**src/rtl/sprite_pkg.sv**
```systemverilog
// Shared sprite geometry and row type for the sprite ROM path.
package sprite_pkg;
  localparam int unsigned SPRITE_W      = 100;
  localparam int unsigned SPRITE_H      = 100;
  localparam int unsigned SPRITE_ADDR_W = 10;
  localparam logic        TRANSPARENT   = 1'b1;

  typedef logic [SPRITE_W-1:0] sprite_row_t;
endpackage

```
**src/rtl/sprite_row_arbiter_rr_pick.sv**
```systemverilog
// Combinational round-robin one-hot selector; search starts just after last_id.
module rr_pick #(
  parameter int unsigned NUM_REQ = 2,
  parameter int unsigned ID_W    = 1
) (
  input  logic [NUM_REQ-1:0] req,
  input  logic [ID_W-1:0]    last_id,
  output logic [NUM_REQ-1:0] gnt,
  output logic [ID_W-1:0]    winner
);

  logic            found;
  logic [ID_W-1:0] idx;

  always_comb begin
    gnt    = '0;
    winner = '0;
    found  = 1'b0;
    idx    = '0;
    for (int unsigned k = 1; k <= NUM_REQ; k++) begin
      idx = ID_W'((32'(last_id) + k) % NUM_REQ);
      if (!found && req[idx]) begin
        found    = 1'b1;
        gnt[idx] = 1'b1;
        winner   = idx;
      end
    end
  end

endmodule

```
**src/rtl/sprite_row_arbiter.sv**
```systemverilog
// Round-robin arbiter sharing one combinational sprite-row ROM among NUM_REQ
// renderers, with a two-stage registered read pipeline returning tagged rows.
module sprite_row_arbiter
  import sprite_pkg::*;
#(
  parameter int unsigned NUM_REQ  = 2,
  parameter int unsigned ADDR_W   = SPRITE_ADDR_W,
  parameter int unsigned ROW_W    = SPRITE_W,
  parameter int unsigned NUM_ROWS = SPRITE_H,
  parameter int unsigned ID_W     = (NUM_REQ > 1) ? $clog2(NUM_REQ) : 1
) (
  input  logic                      Clk,
  input  logic                      Reset,
  input  logic                      hold,
  input  logic [NUM_REQ-1:0]        req,
  input  logic [NUM_REQ*ADDR_W-1:0] req_addr,
  output logic [NUM_REQ-1:0]        gnt,
  output logic [ADDR_W-1:0]         rom_addr,
  input  logic [ROW_W-1:0]          rom_data,
  output logic                      rd_valid,
  output logic [ID_W-1:0]           rd_id,
  output logic [ROW_W-1:0]          rd_data,
  output logic                      rd_err
);

  logic [NUM_REQ-1:0] pick_gnt;
  logic [ID_W-1:0]    winner;
  logic [ID_W-1:0]    last_id;
  logic               transfer;
  logic [ADDR_W-1:0]  win_addr;
  logic               win_oob;

  logic               a_valid;
  logic [ID_W-1:0]    a_id;
  logic               a_oob;
  logic [ADDR_W-1:0]  a_addr;

  rr_pick #(
    .NUM_REQ (NUM_REQ),
    .ID_W    (ID_W)
  ) u_pick (
    .req     (req),
    .last_id (last_id),
    .gnt     (pick_gnt),
    .winner  (winner)
  );

  // Grants are suppressed outright during reset or hold.
  assign gnt      = (Reset || hold) ? '0 : pick_gnt;
  assign transfer = |gnt;
  assign win_addr = req_addr[32'(winner)*ADDR_W +: ADDR_W];
  assign win_oob  = 32'(win_addr) >= NUM_ROWS;
  assign rom_addr = a_addr;

  // Stage A: capture the winning request; out-of-range rows park the ROM at 0.
  always_ff @(posedge Clk) begin
    if (Reset) begin
      last_id <= ID_W'(NUM_REQ - 1);
      a_valid <= 1'b0;
      a_id    <= '0;
      a_oob   <= 1'b0;
      a_addr  <= '0;
    end else begin
      a_valid <= transfer;
      if (transfer) begin
        last_id <= winner;
        a_id    <= winner;
        a_oob   <= win_oob;
        a_addr  <= win_oob ? '0 : win_addr;
      end
    end
  end

  // Stage B: register the ROM row, or an all-transparent row on error.
  always_ff @(posedge Clk) begin
    if (Reset) begin
      rd_valid <= 1'b0;
      rd_id    <= '0;
      rd_data  <= {ROW_W{TRANSPARENT}};
      rd_err   <= 1'b0;
    end else begin
      rd_valid <= a_valid;
      if (a_valid) begin
        rd_id   <= a_id;
        rd_err  <= a_oob;
        rd_data <= a_oob ? {ROW_W{TRANSPARENT}} : rom_data;
      end
    end
  end

endmodule

```
**config.mk**
```make
export PLATFORM = asap7
export DESIGN_NAME = sprite_row_arbiter
export DESIGN_NICKNAME = d
export VERILOG_FILES = /design/src/rtl/sprite_pkg.sv /design/src/rtl/sprite_row_arbiter_rr_pick.sv /design/src/rtl/sprite_row_arbiter.sv
export SDC_FILE = /design/constraint.sdc
export NUM_CORES = 1
export LEC_CHECK = 0
export BUFFER_PORTS_ARGS = -buffer_cell BUFx2_ASAP7_75t_R
export CAP_MARGIN = 15
export CORE_UTILIZATION = 25
export CORNER = WC
export CTS_BUF_LIST = BUFx4_ASAP7_75t_R BUFx8_ASAP7_75t_R
export DETAILED_ROUTE_END_ITERATION = 12
export HOLD_SLACK_MARGIN = 2.0
export PLACE_DENSITY = 0.46
export SYNTH_ARGS = -nofsm -noshare
export SYNTH_HDL_FRONTEND = slang
export SYNTH_SLANG_ARGS = --single-unit
```
**constraint.sdc**
```tcl
# times in ps, capacitances in fF
create_clock -name Clk -period 848 [get_ports Clk]
set_clock_uncertainty 15 [all_clocks]
set_input_delay 42.4 -clock Clk [delete_from_list [all_inputs] [get_ports Clk]]
set_output_delay 42.4 -clock Clk [all_outputs]
set_load 1 [all_outputs]
```
==> flow_metrics.py, run 1 <==
metrics = {
    "outcome": {
        "status": "completed",
    },
    "clocking": {
        "cts_root_buf": "BUFx4",
        "cts.repair.resized": 0,
        "postCtsSetupRepairBufs": 0,
        "clkSinkCount": 114,
        "clk_pin_slew_ps": 24,
        "worstSkewPairLatency_ps": 112,
        "numCtsBuffers": 17,
        "cts_tree": "done",
        "htree_levels": 4,
        "ctsHoldBuffers": 200,
        "cts_buffer_depth": 2,
    },
    "timing": {
        "relSlewSlack_pct": 20.46,
        "worst_pin_slew_ps": 254.5,
        "holdWs_ps": 11.26,
        "finalHoldViolCount": 0,
        "rsz0062_at_grt": "no",
        "fin_setup_tns_ps": 0,
        "period_share_pct": 60.51,
        "maxSlewViolCount": 0,
        "period_needed_ps": 513.1,
        "fmax_ghz": 1.949,
        "layout_setup_ws_ps": 334.9,
        "setup_viol": 0,
    },
    "drt": {
        "m4_length_um": 197,
        "routed_wl_um": 1832,
        "ant_nets": 0,
        "routed.top_layer": "M5",
        "wl_m2_um": 723,
        "viasPerCell": 5.273,
        "m3_length_um": 798,
        "vias": 6433,
        "drcViolationCount": 0,
        "drt_iter0_drc": 135,
        "wl_per_cell_um": 1.502,
        "drt_pass1_iterations": 3,
    },
    "global_routing": {
        "grt_max_degree": 106,
        "grt_pass1_wl_um": 2919,
        "track_usage_pct": 6.140,
        "grt_overflow": 0,
        "grt_pass1_vias": 6451,
    },
    "power_and_ir_drop": {
        "vdd_drop_max_mv": 0.7985,
        "power_density_nw_per_um2": 2787,
        "pwr-share-seq_pct": 43.8,
        "p_switching_uw": 85.69,
        "p_comb_share_pct": 18.3,
        "intPower_uw": 230.5,
        "pwr-share-clk_pct": 37.9,
        "leakage_uw": 1.461,
        "swShare_pct": 26.98,
    },
    "placed_design": {
        "dp_hpwl_um": 1285,
        "dp_slack_ps": 362.4,
        "port_buffers": 236,
        "gp_congestion": 0.5290,
    },
    "worst_setup_path": {
        "critical_path_arrival_ps": 588,
        "worst_path_max_delay_cell": "DFFHQNx3",
        "startpoint_type": "register",
        "crit_path_frequent_cell": "BUFx24",
        "r2r_start": "a_valid",
        "critical_path.max_fanout": 57,
        "max_stage_delay_ps": 181,
        "timing.reg2reg.setup_slack_ps": 335,
        "crit_path_end_kind": "register",
        "path_cells": "BUFx6f, BUFx24, BUFx24, NAND2x1, AO21x1",
        "cp_num_buf_inv": 3,
        "crit_type": "reg2reg",
        "crit_start": "a_valid",
        "critPathRequiredTime_ps": 923,
        "crit_family": "flip-flops",
    },
    "synthesis": {
        "synth_cells": 634,
        "synth.avg_cell_area_um2": 0.1168,
        "synth_area_leader_cell": "DFFHQNx1",
        "seq_area_frac_synth_pct": 44.88,
        "yosys_warnings": 1,
        "synth.distinct_cells": 21,
        "ys_seq_elements": 114,
        "synth_top_area_share_pct": 44.88,
        "synth_area_um2": 74.07,
        "synth_area_leaders": "DFFHQNx1 (45%), AO21x1 (13%), NAND2x1 (12%)",
    },
    "floorplan": {
        "start_util_pct": 25.36,
        "std_cell_rows": 63,
        "die_x_um": 19.21,
        "dieArea_um2": 369.1,
        "coreArea_um2": 292.1,
        "io_pins": 240,
        "die_y_um": 19.21,
    },
    "job": {
        "drv.max_cap_violation_count": 0,
    },
    "layout": {
        "drive_above_1_share_pct": 57.95,
        "final_cell_mix": "BUFx2 (464), INVx1 (117), DFFHQNx1 (113)",
        "final_common_cell": "BUFx2",
        "antennaDiodeCount": 0,
        "nets": 1206,
        "syn2layout_area_growth_pct": 53.84,
    },
    "min_path": {
        "min_from": "hold",
        "hold_class": "in2reg",
    },
}
[registers in the layout, summed over array words and instances (netlist names)]
signal / cells
a_id: 1
last_id: 1
a_oob: 1
a_valid: 1
rd_err: 1
rd_valid: 1
rom_addr: 7
rd_data: 100
rd_id: 1
[per-stage QoR]
step	std cells	instance area [µm²]	utilization (%)	total power (µW)
after global placement	959	92.13	31.54	187.0
after global routing	1220	113.9	39.01	329.4
after floorplan	636	74.15	-	170.6
final	1220	113.9	39.01	317.6
after CTS	1191	111.1	38.04	318.7
after detailed placement	959	92.13	31.54	187.0
[worst min-delay path, cell delays in order]
cell and delay (ps):
BUFx2 19, BUFx2 28, NOR2x2 15, AO21x1 49
[final timing paths]
check	depth (start not counted)	end
setup / recovery	5	rd_data[9]
hold / removal	4	a_valid
setup reg to reg	5	rd_data[9]
hold reg to reg	2	rom_addr[3]
[metal layers]
metal	track usage [%]	up-vias
M1	-	2792
M7	0	-
M3	11.39	326
M6	0	0
M5	2.791	0
M4	3.342	130
M2	12.82	3185
[layout make-up]
class                      count  area [µm²]
tap                          126       3.674
tie                            3      0.1312
fill                        1545       178.2
timing repair buffer         469       35.05
clock buffer                  18       3.076
inverter                     118       5.176
clock inverter                14       1.312
multi-input combinational    358       32.25
sequential                   114       33.27
[logic make-up after synthesis]
family	count (synthesis)	share of synthesized area [%]
flip-flops	114	44.88
AO/OA/AOI/OAI	129	16.22
other	1	0.05906
buffers and inverters	161	11.52
AND/OR/NAND/NOR	229	27.32
[power by group through the flow]
stage	Combinational (µW)	Clock, µW	Sequential (µW)
after floorplan	28.5	0	142
after global placement	43.5	0	143
after detailed placement	43.4	0	144
after CTS	55.9	124	139
after global routing	61.6	128	140
final	58.0	120	139
[Yosys cell counts]
| master | number |
|---|---|
| INVx2 | 1 |
| NAND2x1 | 103 |
| AND2x2 | 13 |
| NOR2x1 | 4 |
| AO21x1 | 108 |
| NOR3x1 | 2 |
| AO22x2 | 6 |
| TIELOx1 | 1 |
| BUFx6f | 3 |
| OAI21x1 | 3 |
| OA21x2 | 4 |
| AOI21x1 | 1 |
| OR2x2 | 101 |
| NOR2x2 | 1 |
| BUFx2 | 40 |
| OR3x1 | 4 |
| AND3x1 | 1 |
| OA211x2 | 6 |
| AO32x1 | 1 |
| DFFHQNx1 | 114 |
| INVx1 | 117 |
Power figures use the tool's default switching activity.
==> run 2: changes to the inputs <==
--- a/config.mk
+++ b/config.mk
@@ -12,7 +12,7 @@
 export CTS_BUF_LIST = BUFx4_ASAP7_75t_R BUFx8_ASAP7_75t_R
 export DETAILED_ROUTE_END_ITERATION = 12
 export HOLD_SLACK_MARGIN = 2.0
-export PLACE_DENSITY = 0.46
+export PLACE_DENSITY = 0.48
 export SYNTH_ARGS = -nofsm -noshare
 export SYNTH_HDL_FRONTEND = slang
 export SYNTH_SLANG_ARGS = --single-unit
==> constraint.sdc (replaced) <==
# times in ps, capacitances in fF
create_clock -name Clk -period 440 [get_ports Clk]
set_clock_uncertainty 15 [all_clocks]
set_input_delay 22 -clock Clk [delete_from_list [all_inputs] [get_ports Clk]]
set_output_delay 22 -clock Clk [all_outputs]
set_load 1 [all_outputs]
==> run 2 against run 1 <==
- first-iteration DRC count shrank 21%
- register-to-register slack lost 320 ps
- power grew 96%
- largest cell class unchanged
- highest routed layer unchanged
==> flow_metrics.py, run 2 (synthesized netlist as in run 1, its figures left out) <==
metrics = {
    "placed_design": {
        "port_buffers": 236,
        "gp_congestion": 0.5385,
        "placed_cell_area_um2": 92.66,
        "dp_hpwl_um": 1310,
        "dp_slack_ps": 38.27,
    },
    "drt": {
        "m3_length_um": 866,
        "routed.top_layer": "M5",
        "drcViolationCount": 0,
        "routed_wl_um": 1912,
        "drt_iter0_drc": 107,
        "vias": 6726,
        "wl_per_cell_um": 1.483,
        "ant_nets": 0,
        "drt_pass1_iterations": 4,
        "wl_m2_um": 729,
        "viasPerCell": 5.218,
        "m4_length_um": 201,
    },
    "floorplan": {
        "io_pins": 240,
        "std_cell_rows": 63,
        "die_x_um": 19.21,
        "dieArea_um2": 369.1,
        "die_y_um": 19.21,
        "coreArea_um2": 292.1,
        "start_util_pct": 25.36,
    },
    "timing": {
        "setup_viol": 0,
        "fmax_ghz": 2.351,
        "period_share_pct": 96.67,
        "relSlewSlack_pct": 25.58,
        "worst_pin_slew_ps": 238.1,
        "layout_setup_ws_ps": 14.67,
        "period_needed_ps": 425.3,
        "maxSlewViolCount": 0,
        "finalHoldViolCount": 0,
        "holdWs_ps": 7.388,
        "rsz0062_at_grt": "no",
        "fin_setup_tns_ps": 0,
    },
    "clocking": {
        "ctsHoldBuffers": 200,
        "worstSkewPairLatency_ps": 115,
        "postCtsSetupRepairBufs": 0,
        "cts.repair.resized": 0,
        "cts_buffer_depth": 2,
        "clk_pin_slew_ps": 25,
        "clkSinkCount": 114,
        "numCtsBuffers": 17,
        "cts_root_buf": "BUFx4",
        "htree_levels": 4,
        "cts_tree": "done",
    },
    "power_and_ir_drop": {
        "power_density_nw_per_um2": 5261,
        "vdd_drop_max_mv": 1.562,
        "leakage_uw": 1.521,
    },
    "worst_setup_path": {
        "worst_path_max_delay_cell": "DFFHQNx1",
        "crit_type": "reg2reg",
        "critical_path.max_fanout": 7,
        "max_stage_delay_ps": 111,
        "startpoint_type": "register",
        "critPathRequiredTime_ps": 519,
        "crit_path_end_kind": "register",
        "critical_path_arrival_ps": 504,
        "path_cells": "NAND2x1, AND3x1, AO21x1, OA211x2, AO22x2, BUFx2",
    },
    "layout": {
        "final_common_cell": "BUFx2",
        "final_area_um2": 118.6,
        "antennaDiodeCount": 0,
        "utilization_pct": 40.61,
        "largest_reg_flops": 100,
        "syn2layout_area_growth_pct": 60.14,
        "drive_above_1_share_pct": 60.45,
        "fill_cells": 1527,
        "nets": 1275,
        "final_cell_mix": "BUFx2 (531), INVx1 (117), DFFHQNx1 (113)",
        "top_register": "rd_data",
    },
    "outcome": {
        "status": "completed",
    },
    "global_routing": {
        "grt_max_degree": 75,
        "grt_overflow": 0,
        "track_usage_pct": 6.132,
        "grt_pass1_wl_um": 2928,
        "grt_pass1_vias": 6465,
    },
    "min_path": {
        "hold_class": "in2reg",
    },
    "job": {
        "drv.max_cap_violation_count": 0,
    },
}
[run 2: changes by cell type in the layout (fill, tap and decap cells not counted)]
cell / previous run / this run
BUFx2: 464 / 531
BUFx24: 2 / 0
BUFx6f: 1 / 4
INVx4: 4 / 1
INVx2: 3 / 2
BUFx3: 1 / 2
BUFx8: 17 / 18
INVx3: 1 / 2
INVx5: 3 / 5
[run 2: layout make-up]
| cell class | count | area, µm² | share of cell area (%) |
|---|---|---|---|
| clock buffers | 19 | 3.251 | 2.741 |
| clock inverters | 13 | 1.268 | 1.069 |
| inverters | 118 | 5.176 | 4.364 |
| multi-input cells | 358 | 32.25 | 27.19 |
| flip-flops and latches | 114 | 33.27 | 28.05 |
| well taps | 126 | 3.674 | 3.098 |
| tie cells | 3 | 0.1312 | 0.1106 |
| repair buffers | 538 | 39.58 | 33.37 |
[run 2: final timing paths]
| path | start | endpoint | slack (ps) | cells after the start |
|---|---|---|---|---|
| setup / recovery | last_id | rom_addr[6] | 15 | 6 |
| hold / removal | rom_data[41] | rd_data[41] | 7 | 5 |
| setup reg to reg | last_id | rom_addr[6] | 15 | 6 |
| hold reg to reg | rom_addr[2] | rom_addr[2] | 81 | 2 |
[run 2: critical path: cells and delay by family, from the launching register on]
kind	cells	cell delay, ps
AOI/OAI and AO/OA	3	154
buffers and inverters	1	25
DFF	1	111
and+or+nand+nor	2	98
[run 2: power by group]
| part | switching (µW) | internal, µW |
|---|---|---|
| Combinational | 46.8 | 70.9 |
| Sequential | 7.87 | 258 |
| Clock | 113 | 125 |
[run 2: per-layer routing]
layer / global-route usage, % / vias up
M1: - / 2930
M2: 12.62 / 3329
M3: 11.48 / 330
M4: 3.555 / 137
M5: 2.612 / 0
M6: 0 / 0
M7: 0 / -
[run 2: stage by stage]
| stage | cells | total power, µW |
|---|---|---|
| 4_1_cts | 1195 | 620.9 |
| 2_1_floorplan | 636 | 328.0 |
| 3_5_place_dp | 963 | 359.5 |
| 5_1_grt | 1289 | 648.3 |
| 6_report | 1289 | 624.0 |
| 3_3_place_gp | 963 | 359.6 |
